==> src/rtl/controle_rodada_if.sv <==
// Bundles the button/datapath handshake between the round controller and the
// board-storage datapath of jogao_da_velha.
interface controle_rodada_if #(
    parameter int N_CASAS = 9,
    parameter int W_IDX   = 4
);
    logic               iniciar;
    logic               tem_jogada;
    logic [N_CASAS-1:0] botoes;
    logic [N_CASAS-1:0] macro_fechado;
    logic [N_CASAS-1:0] micro_ocupado;
    logic               fim_jogo;
    logic               jogador;
    logic               jogar_macro;
    logic               jogar_micro;
    logic [W_IDX-1:0]   macro_atual;
    logic [W_IDX-1:0]   micro_atual;
    logic               zera_tab;
    logic               registra_micro;
    logic               pronto;
    logic [3:0]         db_estado;

    modport master (
        output iniciar, tem_jogada, botoes, macro_fechado, micro_ocupado, fim_jogo,
        input  jogador, jogar_macro, jogar_micro, macro_atual, micro_atual,
               zera_tab, registra_micro, pronto, db_estado
    );

    modport slave (
        input  iniciar, tem_jogada, botoes, macro_fechado, micro_ocupado, fim_jogo,
        output jogador, jogar_macro, jogar_micro, macro_atual, micro_atual,
               zera_tab, registra_micro, pronto, db_estado
    );
endinterface

==> src/rtl/controle_rodada.sv <==
// Turn-sequencing FSM for 9x9 ultimate tic-tac-toe: decodes one-hot presses into
// macro/micro selections, validates them and drives the datapath write strobes.
module controle_rodada #(
    parameter int N_CASAS = 9,
    parameter int W_IDX   = 4
) (
    input logic             clock,
    input logic             reset,
    controle_rodada_if.slave bus
);

    typedef enum logic [3:0] {
        INICIAL      = 4'd0,
        PREPARA      = 4'd1,
        ESPERA_MACRO = 4'd2,
        ESPERA_MICRO = 4'd3,
        REGISTRA     = 4'd4,
        AGUARDA      = 4'd5,
        CHECA        = 4'd6,
        FIM          = 4'd7
    } estado_t;

    estado_t          r_estado;
    estado_t          w_prox_estado;
    logic             r_jogador;
    logic             w_prox_jogador;
    logic [W_IDX-1:0] r_macro;
    logic [W_IDX-1:0] w_prox_macro;
    logic [W_IDX-1:0] r_micro;
    logic [W_IDX-1:0] w_prox_micro;
    logic [W_IDX-1:0] w_idx;
    logic             w_valida;

    // A press only counts when exactly one button is set.
    always_comb begin
        w_idx = '0;
        for (int i = 0; i < N_CASAS; i++) begin
            if (bus.botoes[i]) begin
                w_idx = W_IDX'(i);
            end
        end
        w_valida = bus.tem_jogada && $onehot(bus.botoes);
    end

    always_comb begin
        w_prox_estado  = r_estado;
        w_prox_jogador = r_jogador;
        w_prox_macro   = r_macro;
        w_prox_micro   = r_micro;
        case (r_estado)
            INICIAL: begin
                if (bus.iniciar) w_prox_estado = PREPARA;
            end
            PREPARA: begin
                w_prox_jogador = 1'b0;
                w_prox_estado  = ESPERA_MACRO;
            end
            ESPERA_MACRO: begin
                if (w_valida && !bus.macro_fechado[w_idx]) begin
                    w_prox_macro  = w_idx;
                    w_prox_estado = ESPERA_MICRO;
                end
            end
            ESPERA_MICRO: begin
                if (w_valida && !bus.micro_ocupado[w_idx]) begin
                    w_prox_micro  = w_idx;
                    w_prox_estado = REGISTRA;
                end
            end
            REGISTRA: w_prox_estado = AGUARDA;
            AGUARDA:  w_prox_estado = CHECA;
            CHECA: begin
                if (bus.fim_jogo) begin
                    w_prox_estado = FIM;
                end else begin
                    // The cell just played names the macro the opponent must use.
                    w_prox_jogador = ~r_jogador;
                    w_prox_macro   = r_micro;
                    w_prox_estado  = bus.macro_fechado[r_micro] ? ESPERA_MACRO : ESPERA_MICRO;
                end
            end
            FIM: begin
                if (bus.iniciar) w_prox_estado = PREPARA;
            end
            default: w_prox_estado = INICIAL;
        endcase
    end

    always_ff @(posedge clock or negedge reset) begin
        if (!reset) begin
            r_estado  <= INICIAL;
            r_jogador <= 1'b0;
            r_macro   <= '0;
            r_micro   <= '0;
        end else begin
            r_estado  <= w_prox_estado;
            r_jogador <= w_prox_jogador;
            r_macro   <= w_prox_macro;
            r_micro   <= w_prox_micro;
        end
    end

    // Every strobe and level is decoded straight from the state, so reset clears them at once.
    assign bus.jogador        = r_jogador;
    assign bus.jogar_macro    = (r_estado == ESPERA_MACRO);
    assign bus.jogar_micro    = (r_estado == ESPERA_MICRO);
    assign bus.macro_atual    = r_macro;
    assign bus.micro_atual    = r_micro;
    assign bus.zera_tab       = (r_estado == PREPARA);
    assign bus.registra_micro = (r_estado == REGISTRA);
    assign bus.pronto         = (r_estado == FIM);
    assign bus.db_estado      = r_estado;

endmodule
==> src/flat_wrapper.sv <==
// flat-port wrapper written by rule: the top's interface ports become plain ports
module controle_rodada_flat 
#(
    parameter int N_CASAS = 9,
    parameter int W_IDX   = 4
)
  (clock, reset, bus_iniciar, bus_tem_jogada, bus_botoes, bus_macro_fechado, bus_micro_ocupado, bus_fim_jogo, bus_jogador, bus_jogar_macro, bus_jogar_micro, bus_macro_atual, bus_micro_atual, bus_zera_tab, bus_registra_micro, bus_pronto, bus_db_estado);
  controle_rodada_if #(.N_CASAS(N_CASAS), .W_IDX(W_IDX)) bus_i ();
  input logic clock;
  input logic reset;
  input wire logic [$bits(bus_i.iniciar)-1:0] bus_iniciar;
  input wire logic [$bits(bus_i.tem_jogada)-1:0] bus_tem_jogada;
  input wire logic [$bits(bus_i.botoes)-1:0] bus_botoes;
  input wire logic [$bits(bus_i.macro_fechado)-1:0] bus_macro_fechado;
  input wire logic [$bits(bus_i.micro_ocupado)-1:0] bus_micro_ocupado;
  input wire logic [$bits(bus_i.fim_jogo)-1:0] bus_fim_jogo;
  output wire logic [$bits(bus_i.jogador)-1:0] bus_jogador;
  output wire logic [$bits(bus_i.jogar_macro)-1:0] bus_jogar_macro;
  output wire logic [$bits(bus_i.jogar_micro)-1:0] bus_jogar_micro;
  output wire logic [$bits(bus_i.macro_atual)-1:0] bus_macro_atual;
  output wire logic [$bits(bus_i.micro_atual)-1:0] bus_micro_atual;
  output wire logic [$bits(bus_i.zera_tab)-1:0] bus_zera_tab;
  output wire logic [$bits(bus_i.registra_micro)-1:0] bus_registra_micro;
  output wire logic [$bits(bus_i.pronto)-1:0] bus_pronto;
  output wire logic [$bits(bus_i.db_estado)-1:0] bus_db_estado;
  assign bus_i.iniciar = bus_iniciar;
  assign bus_i.tem_jogada = bus_tem_jogada;
  assign bus_i.botoes = bus_botoes;
  assign bus_i.macro_fechado = bus_macro_fechado;
  assign bus_i.micro_ocupado = bus_micro_ocupado;
  assign bus_i.fim_jogo = bus_fim_jogo;
  assign bus_jogador = bus_i.jogador;
  assign bus_jogar_macro = bus_i.jogar_macro;
  assign bus_jogar_micro = bus_i.jogar_micro;
  assign bus_macro_atual = bus_i.macro_atual;
  assign bus_micro_atual = bus_i.micro_atual;
  assign bus_zera_tab = bus_i.zera_tab;
  assign bus_registra_micro = bus_i.registra_micro;
  assign bus_pronto = bus_i.pronto;
  assign bus_db_estado = bus_i.db_estado;
  controle_rodada #(.N_CASAS(N_CASAS), .W_IDX(W_IDX)) u_core (.clock(clock), .reset(reset), .bus(bus_i));
endmodule
==> config.mk <==
export PLATFORM = ihp-sg13g2
export DESIGN_NAME = controle_rodada_flat
export DESIGN_NICKNAME = d
export VERILOG_FILES = /design/src/rtl/controle_rodada_if.sv /design/src/rtl/controle_rodada.sv /design/src/flat_wrapper.sv
export SDC_FILE = /design/constraint.sdc
export NUM_CORES = 1
export LEC_CHECK = 0
export ABC_AREA = 1
export BUFFER_PORTS_ARGS = -buffer_cell sg13g2_buf_2
export CORE_AREA = 18 18 82 85
export DETAILED_ROUTE_END_ITERATION = 16
export DIE_AREA = 0 0 100 103
export PLACE_DENSITY = 0.83
export SLEW_MARGIN = 20
export SYNTH_ARGS = -nofsm -noshare
export SYNTH_HDL_FRONTEND = slang
export SYNTH_SLANG_ARGS = --single-unit
==> constraint.sdc <==
create_clock -name clock -period 3.1 [get_ports clock]
set_input_delay 0.31 -clock clock [delete_from_list [all_inputs] [get_ports clock]]
set_output_delay 0.31 -clock clock [all_outputs]
set_load 0.03 [all_outputs]
==> impl_metrics.json, run 1 <==
{
  "fin_setup_tns_ps": 0,
  "critical_path_class": "input port to flop",
  "cpPeakStageDelay_ps": 270,
  "outcome": "finished clean",
  "htreeDepth": 1,
  "multi_input_area_um2": 1403,
  "path_max_fanout": 8,
  "grt_max_degree": 9,
  "cts_hold_buf": 0,
  "whs_path_depth": 2,
  "layout_commonest_cell": "nand2_1",
  "drv_slew": 0,
  "rsz0062_at_grt": "false",
  "ctsResizeCount": 0,
  "synth_seq_cells": 12,
  "drive_gt1_share_pct": 25.68,
  "die_w_um": 100,
  "grt_pass1_vias": 1400,
  "grt_use_total_pct": 6.695,
  "ys_seq_area_share_pct": 27.11,
  "max_slew_margin_pct": 87.29,
  "grt_pass1_wl_um": 7984,
  "yosys_warnings": 1,
  "cts_tree": "done",
  "period_share_pct": 51.21,
  "nNetsFinal": 291,
  "n_antenna_cell": 0,
  "cts_setup_buffers": 0,
  "fin_crit_ps": 1588,
  "syn_area_um2": 2168,
  "first_pass_iters": 4,
  "worstMarginPinSlew_ps": 318.8,
  "avgSynthCellArea_um2": 10.68,
  "crit_arrival_ps": 1590,
  "worstHoldPathType": "flop to flop",
  "hold_viol_final": 0,
  "cts.sinks": 12,
  "vias": 1344,
  "slowest_stage": "nand3_1",
  "clock_latency_ps": 160,
  "io_buffers": 48,
  "crit_path_cell_trace": "buf_2 > inv_2 > buf_1 > nand2_2 > buf_1 > nor2_1 > nand2_1 > nand2_1 > nor2_1 > nor2_2 > nand3_1 > o21ai_1",
  "layout-area-overhead-vs-synth_pct": 22.26,
  "vdd_drop_max_mv": 1.112,
  "r2r_slack_ps": 1730,
  "drv_fanout": 0,
  "ys_types": 27,
  "cp_top_family": "simple AND/OR/NAND/NOR gates",
  "core_area_um2": 4072,
  "path_depth": 12,
  "synth_nets": 235,
  "clockBufferDepth": 2,
  "crit_required_ps": 3110,
  "tap_cells": 0,
  "drtIter0Drc": 75,
  "cp-start-kind": "input port",
  "synth_ff_type": "dfrbpq_1",
  "final_antenna_net_count": 0,
  "clk_pin_slew_worst_paths_ps": 60,
  "power_uw": 684.8,
  "power_density_nw_per_um2": 258.3,
  "finalSetupViolCount": 0,
  "overflow": 0,
  "ff2ff_path_depth": 4,
  "die_h_um": 103,
  "syn_inst": 203,
  "fillers": 241,
  "finalWeightedCongestion": 0.5189,
  "cp-end-kind": "flop",
  "via_per_inst": 5.230,
  "route.detailed.drc": 0,
  "wire_per_inst_um": 18.48,
  "start_util_pct": 53.25,
  "max_freq_mhz": 629.9,
  "layout_common_cells": "56 x nand2_1, 51 x buf_2, 25 x inv_1",
  "hpwlAfterDp_um": 4152,
  "pin_count": 50,
  "crit_buf_inv": 4,
  "routed_wl_um": 4749,
  "antenna_found_initial": 0,
  "root_buffer": "buf_2",
  "rows": 17,
  "seq_area_um2": 587.9,
  "fin_worst_skew_ps": 3.960,
  "die_area_um2": 10300,
  "cap_violations": 0,
  "cts_made_buffers": 3,
  "p_leak_uw": 0.09925
}
[final timing paths]
kind / startpoint / endpoint
setup / recovery: bus_botoes[8] / u_core.bus.micro_atual[1]
hold / removal: u_core.bus.macro_atual[0] / u_core.bus.macro_atual[0]
setup reg to reg: u_core.bus.db_estado[0] / u_core.bus.micro_atual[1]
hold reg to reg: u_core.bus.macro_atual[0] / u_core.bus.macro_atual[0]
max in group asynchronous: reset / u_core.bus.micro_atual[1]
min in group asynchronous: reset / u_core.bus.jogador
[metal layers]
metal	vias up	share of wire [%]	GRT usage (%)	routed length [um]
Metal3	21	41	10.09	1929
Metal5	-	0	0	0
Metal1	767	-	-	-
Metal4	0	2.6	0	123
Metal2	556	57	17.37	2696
[registers in the layout (all words and copies together) (netlist names)]
signal                  flops
u_core.bus.db_estado        3
u_core.bus.jogador          1
u_core.bus.macro_atual      4
u_core.bus.micro_atual      4
[per-stage QoR]
| stage | instances | area, um^2 | worst slack [ps] | hold WS, ps | util (%) |
|---|---|---|---|---|---|
| floorplan | 203 | 2168 | 1764 | 372.5 | - |
| detailed placement | 254 | 2624 | 1380 | 293.9 | 64.44 |
| global route | 257 | 2651 | 1338 | 329.5 | 65.11 |
| finish | 257 | 2651 | 1512 | 301.6 | 65.11 |
| CTS | 257 | 2651 | 1544 | 309.1 | 65.11 |
| global placement | 254 | 2624 | 1366 | 299.2 | 64.44 |
[synth_stat cells (2+ instances only)]
cell | n | area share, %
nand2_1 | 56 | 19
nor2_2 | 2 | 1.0
nor3_1 | 3 | 1.3
xnor2_1 | 3 | 2.0
nor2b_1 | 5 | 2.1
nand3_1 | 23 | 9.6
dfrbpq_1 | 12 | 27
nor2_1 | 20 | 6.7
inv_1 | 25 | 6.3
nand2b_1 | 5 | 2.1
nand2_2 | 7 | 3.5
o21ai_1 | 10 | 4.2
nand3b_1 | 2 | 1.2
xor2_1 | 2 | 1.3
a21oi_1 | 14 | 5.9
a22oi_1 | 3 | 1.5
[where the power goes]
part,total (uW),internal [uW],switching (uW)
combinational,320,118,202
sequential,319,284,34.1
clock,45.9,19.3,26.5
total,685,422,263
[cell type report]
type,instances,share of cell area [%]
multi-input cells,161,52.91
inverters,27,5.818
flip-flops and latches,12,22.18
clock buffers,3,1.027
repair buffers,53,17.80
tie cells,1,0.2738
[worst min-delay path, delay by kind of cell (launching register included)]
family | cells | cell delay (ps)
flip-flops | 1 | 190
AND/OR/NAND/NOR | 2 | 80
[logic make-up (layout without fill, tap and decap cells)]
kind of cell / after synthesis / after routing / synth area share [%]
AO/OA/AOI/OAI: 28 / 28 / 12.21
XOR/XNOR: 5 / 5 / 3.347
buffers and inverters: 29 / 83 / 7.867
flip-flops: 12 / 12 / 27.11
other: 1 / 1 / 0.3347
AND/OR/NAND/NOR: 128 / 128 / 49.12
Note: power is estimated with default switching activity, not from simulation.
==> inputs of run 2 (changes only) <==
CORE_AREA = 18 18 84 87   (was 18 18 82 85)
DIE_AREA = 0 0 102 105   (was 0 0 100 103)
PLACE_DENSITY = 0.79   (was 0.83)
clock period = 1.6 ns   (was 3.1 ns; I/O delays follow)
==> run 2 against run 1 <==
Utilization shrank 5.7 points. First-iteration DRC count grew 1.3%. Cell area grew 0.27%. Power grew 93%. Sequential cell count is the same. Clock power grew 95%. Critical path depth grew 3. Critical path type unchanged. Largest cell class unchanged. Largest power group unchanged.
==> impl_metrics.json, run 2 (same netlist as run 1, synthesis figures left out) <==
{
  "layout_setup_ws_ps": 295.3,
  "core_area_um2": 4474,
  "cts_tree": "done",
  "grt_use_total_pct": 6.380,
  "power_frac_comb_pct": 46.9,
  "n_antenna_cell": 0,
  "crit_required_ps": 1650,
  "clockBufferDepth": 2,
  "max_freq_mhz": 766.5,
  "drtIter0Drc": 76,
  "rsz0062_at_grt": "false",
  "power_uw": 1324,
  "reg2reg_from": "u_core.bus.db_estado[2]",
  "dpl_worst_slack_ps": 123.4,
  "placed_area_um2": 2631,
  "hold_viol_final": 0,
  "grt_pass1_vias": 1354,
  "vias": 1365,
  "worstMarginPinSlew_ps": 341.9,
  "fin_setup_tns_ps": 0,
  "vdd_drop_max_mv": 3.360,
  "dp.cells": 255,
  "r2r_end": "u_core.bus.db_estado[0]",
  "crit_buf_inv": 2,
  "cts_made_buffers": 3,
  "layout_commonest_cell": "nand2_1",
  "via_per_inst": 5.291,
  "die_h_um": 105,
  "ctsResizeCount": 0,
  "pin_count": 50,
  "cts_hold_buf": 0,
  "path_max_fanout": 6,
  "fin_area_um2": 2658,
  "final_antenna_net_count": 0,
  "layout-area-overhead-vs-synth_pct": 22.59,
  "startpoint": "bus_botoes[5]",
  "p_int_uw": 817.0,
  "overflow": 0,
  "drv_fanout": 0,
  "critical_path_class": "input port to flop",
  "root_buffer": "buf_2",
  "cts_setup_buffers": 0,
  "dr_wl_metal3_um": 1892,
  "drt-metal2-wl_um": 2767,
  "drive_gt1_share_pct": 25.58,
  "period_share_pct": 81.54,
  "switchingPower_uw": 507.2,
  "clock_latency_ps": 160,
  "first_pass_iters": 4,
  "cp-end-kind": "flop",
  "max_slew_margin_pct": 86.37,
  "grt_max_degree": 9,
  "clk_pin_slew_worst_paths_ps": 60,
  "fin_worst_skew_ps": 1.799,
  "layout_common_cells": "56 x nand2_1, 51 x buf_2, 25 x inv_1",
  "grt_pass1_wl_um": 7862,
  "power_density_nw_per_um2": 498.2,
  "r2r_slack_ps": 370,
  "cap_violations": 0,
  "cp_top_family": "simple AND/OR/NAND/NOR gates",
  "crit_arrival_ps": 1350,
  "fillers": 284,
  "slowest_stage": "nand3_1",
  "route.metal4.wl_um": 131,
  "die_w_um": 102,
  "htreeDepth": 1,
  "worstHoldPathType": "input port to async pin",
  "wire_per_inst_um": 18.57,
  "rows": 18,
  "route.detailed.drc": 0,
  "cp-start-kind": "input port",
  "start_util_pct": 48.46,
  "crit_path_cell_trace": "buf_2 > nor2_1 > nand2_1 > nand2_2 > nand2_2 > buf_1 > nand3_1 > nand2_1 > nor2b_2 > nor2_2 > nor3_2 > nand3_1 > nand2_2 > nand2b_1 > nand2_1",
  "cts.sinks": 12,
  "antenna_found_initial": 0,
  "outcome": "finished clean",
  "finalSetupViolCount": 0,
  "fin_cells": 258,
  "swShare_pct": 38.30,
  "pwr-share-clk_pct": 6.8,
  "fin_crit_ps": 1305,
  "drv_slew": 0,
  "finalWeightedCongestion": 0.5195,
  "seq_power_share_pct": 46.3,
  "tap_cells": 0,
  "nNetsFinal": 292,
  "hpwlAfterDp_um": 4185,
  "ff2ff_path_depth": 7,
  "die_area_um2": 10710,
  "p_leak_uw": 0.1215,
  "routed_wl_um": 4790,
  "io_buffers": 48,
  "cpPeakStageDelay_ps": 210
}
[run 2: area by class of cell]
cell class	instances	area (um^2)	area share (%)
sequential	12	587.9	22.12
multi-input combinational	161	1403	52.76
inverter	27	154.2	5.802
clock buffer	3	27.22	1.024
tie	1	7.258	0.2730
timing repair buffer	54	479.0	18.02
[run 2: layer usage]
metal / up-vias / track usage, % / share of wire [%]
Metal5: - / 0 / 0
Metal4: 0 / 0 / 2.7
Metal3: 30 / 8.651 / 39
Metal2: 569 / 18.41 / 58
Metal1: 766 / - / -
[run 2: worst max path at each step]
stage	endpoint	slack, ps	depth (start not counted)
finish	u_core.bus.macro_atual[0]	300	15
global route	u_core.bus.macro_atual[0]	170	15
CTS	u_core.bus.macro_atual[0]	290	15
detailed placement	u_core.bus.macro_atual[0]	120	15
global placement	u_core.bus.macro_atual[0]	120	15
floorplan	u_core.bus.micro_atual[3]	260	6
[run 2: metrics by stage]
step	util [%]	hold WS, ps
floorplan	-	257.0
global placement	58.80	287.4
detailed placement	58.80	287.2
CTS	59.41	201.8
global route	59.41	193.0
finish	59.41	201.4
[run 2: power by group through the flow]
stage	clock network (uW)	registers, uW	logic (uW)
2_1_floorplan	0	702	326
3_3_place_gp	0	622	623
3_5_place_dp	0	621	626
4_1_cts	91.3	614	628
5_1_grt	101	624	696
6_report	89.6	614	621
==> inputs of run 3 (changes only) <==
ABC_AREA = 0   (was 1)
CORE_AREA = 18 18 86 89   (was 18 18 84 87)
DIE_AREA = 0 0 104 107   (was 0 0 102 105)
PLACE_DENSITY = 0.73   (was 0.79)
clock period = 1.1 ns   (was 1.6 ns; I/O delays follow)
==> run 3 against run 2 <==
The flow now finishes with violations (negative setup slack). Sequential share of layout area shrank 2.0 points. Combinational power up 43%. Clock skew decreased by 1.5 ps. Routed wire length is 25% higher. Clock power rose by 44%. Synthesized cell count fell by 26%. Highest routed layer is now Metal5.
==> impl_metrics.json, run 3 <==
{
  "clockBufferDepth": 2,
  "hold_viol_final": 0,
  "outcome": "finished, violations left",
  "period_share_pct": 120.4,
  "antenna_found_initial": 0,
  "fin_crit_ps": 1324,
  "synth_ff_type": "dfrbpq_1",
  "die_area_um2": 11130,
  "reg2reg_from": "u_core.bus.db_estado[1]",
  "tap_cells": 0,
  "finalSetupViolCount": 11,
  "yosys.area.top_type": "dfrbpq_1",
  "fin_worst_skew_ps": 0.3190,
  "routed_wl_um": 5980,
  "drv_slew": 0,
  "fillers": 265,
  "cts_tree": "done",
  "slowest_stage": "mux2_1",
  "multi_input_area_um2": 1252,
  "yosys_warnings": 1,
  "root_buffer": "buf_2",
  "fin_area_um2": 2916,
  "io_buffers": 48,
  "layout_commonest_cell": "buf_2",
  "route.detailed.drc": 0,
  "holdWs_ps": 155.8,
  "synth_top_area_share_pct": 29.67,
  "p_leak_uw": 0.1221,
  "rsz0062_at_grt": "true",
  "ys_seq_area_share_pct": 29.67,
  "vdd_drop_max_mv": 1.983,
  "first_pass_iters": 4,
  "wire_per_inst_um": 23.73,
  "htreeDepth": 1,
  "worstMarginPinSlew_ps": 209.2,
  "start_util_pct": 43.03,
  "cpPeakStageDelay_ps": 190,
  "cp-start-kind": "input port",
  "grt_pass1_vias": 1479,
  "cts_made_buffers": 3,
  "busiest_layer": "Metal2",
  "clock_latency_ps": 160,
  "dr_wl_metal3_um": 2346,
  "violations": "negative setup slack",
  "cp_common_cell": "xor2_1",
  "ys_types": 28,
  "syn_inst": 151,
  "synth_seq_cells": 12,
  "drt-metal2-wl_um": 3126,
  "worstHoldPathType": "input port to async pin",
  "cts.sinks": 12,
  "rows": 18,
  "layout_common_cells": "51 x buf_2, 50 x buf_1, 16 x o21ai_1",
  "n_antenna_cell": 0,
  "synth_nets": 183,
  "crit_path_cell_trace": "buf_16 > xor2_1 > xor2_1 > mux2_1 > a221oi_1 > buf_1 > nand4_1 > buf_2 > o21ai_1 > a21oi_1",
  "via_per_inst": 6.040,
  "crit_required_ps": 1140,
  "crit_buf_inv": 3,
  "cap_violations": 0,
  "cp_top_family": "compound AO/OA/AOI/OAI gates",
  "metal4_usage_pct": 0.6865,
  "grt_max_degree": 9,
  "syn_area_um2": 1981,
  "final_antenna_net_count": 0,
  "critical_path_class": "input port to flop",
  "power_uw": 1891,
  "layout_setup_ws_ps": -223.9,
  "fin_setup_tns_ps": -2171,
  "max_freq_mhz": 755.4,
  "r2r_slack_ps": 50,
  "route.metal4.wl_um": 504,
  "r2r_end": "u_core.bus.macro_atual[0]",
  "drtIter0Drc": 145,
  "use_metal3_pct": 9.905,
  "vias": 1522,
  "grt_use_metal2_pct": 22.33,
  "avgSynthCellArea_um2": 13.12,
  "max_slew_margin_pct": 91.66,
  "crit_arrival_ps": 1360,
  "core_area_um2": 4605,
  "grt_use_total_pct": 7.723,
  "die_w_um": 104,
  "die_h_um": 107,
  "cp-end-kind": "flop",
  "drv_fanout": 0,
  "ff2ff_path_depth": 5,
  "pin_count": 50,
  "placed_area_um2": 2743,
  "layout-area-overhead-vs-synth_pct": 47.16,
  "hpwlAfterDp_um": 4938,
  "clk_pin_slew_worst_paths_ps": 60,
  "drive_gt1_share_pct": 23.81,
  "finalWeightedCongestion": 0.5557,
  "nNetsFinal": 286,
  "yosys-top-cells-area": "dfrbpq_1 30%, o21ai_1 7.3%, a221oi_1 5.9%",
  "overflow": 0,
  "synth_common_cells": "16 x nor2_1, 16 x o21ai_1, 15 x inv_1",
  "grt_pass1_wl_um": 9532,
  "power_density_nw_per_um2": 648.4,
  "path_max_fanout": 3,
  "seq_area_um2": 587.9
}
[run 3: changes by cell type after synthesis, moves of 6 or more]
| cell | delta |
|---|---|
| inv_1 | -10 |
| a21oi_1 | -6 |
| nand3_1 | -17 |
| o21ai_1 | +6 |
| a221oi_1 | +8 |
| a21o_1 | +6 |
| nand2_2 | -7 |
| nand4_1 | +7 |
| nand2_1 | -49 |
[run 3: area by class of cell]
cell class | instances | area share [%]
tie | 1 | 0.2489
timing repair buffer | 103 | 32.92
sequential | 12 | 20.16
clock buffer | 3 | 0.9334
inverter | 15 | 2.800
multi-input combinational | 118 | 42.94
[run 3: how the worst max path moves through the flow]
stage               cells past startpoint     startpoint                   endpoint
floorplan                               8  bus_botoes[7]  u_core.bus.micro_atual[1]
global placement                       11  bus_botoes[6]  u_core.bus.micro_atual[1]
detailed placement                     11  bus_botoes[6]    u_core.bus.db_estado[1]
CTS                                    10  bus_botoes[6]  u_core.bus.micro_atual[3]
global route                           10  bus_botoes[7]  u_core.bus.micro_atual[1]
finish                                 10  bus_botoes[6]    u_core.bus.db_estado[1]
[run 3: worst register-to-register path, stage by stage (launching register included)]
cell and delay (ps):
dfrbpq_1 210, nor2b_1 160, and2_1 140, and4_1 190, nor2_2 60, a221oi_1 140
[run 3: power by group]
part	switching [uW]	internal [uW]	total, uW
Combinational	503	383	886
Sequential	94.4	781	876
Clock	74.6	54.3	129
[run 3: metrics by stage]
stage	worst slack (ps)	std cells	util, %
after floorplan	-379.2	151	-
after global placement	-376.9	246	59.57
after detailed placement	-450.4	246	59.57
after CTS	-227.4	252	63.12
after global routing	-330.7	252	63.32
final	-223.9	252	63.32
[run 3: per-layer routing]
layer	vias to the layer above	part of all wire, %
Metal3	76	39
Metal1	757	-
Metal2	687	52
Metal4	2	8.4
Metal5	-	0.033
[run 3: cell families (layout without fill, tap and decap cells)]
group,count (synthesis),in the layout,synth area share [%]
AOI/OAI and AO/OA,42,42,22.89
xor gates and xnor gates,6,6,4.396
buffers and inverters,20,121,7.876
DFF,12,12,29.67
muxes,5,5,5.587
other,1,1,0.3663
and+or+nand+nor,65,65,29.21
[run 3: repair_timing]
item                                    in CTS  in global routing
gates resized for setup                      8                  2
endpoints found under the setup margin      11                 11
gates cloned                                 0                  0
endpoints found under the hold margin        0                  0
pin swaps                                   10                  6
hold buffers                                 0                  0
setup buffers                                3                  0
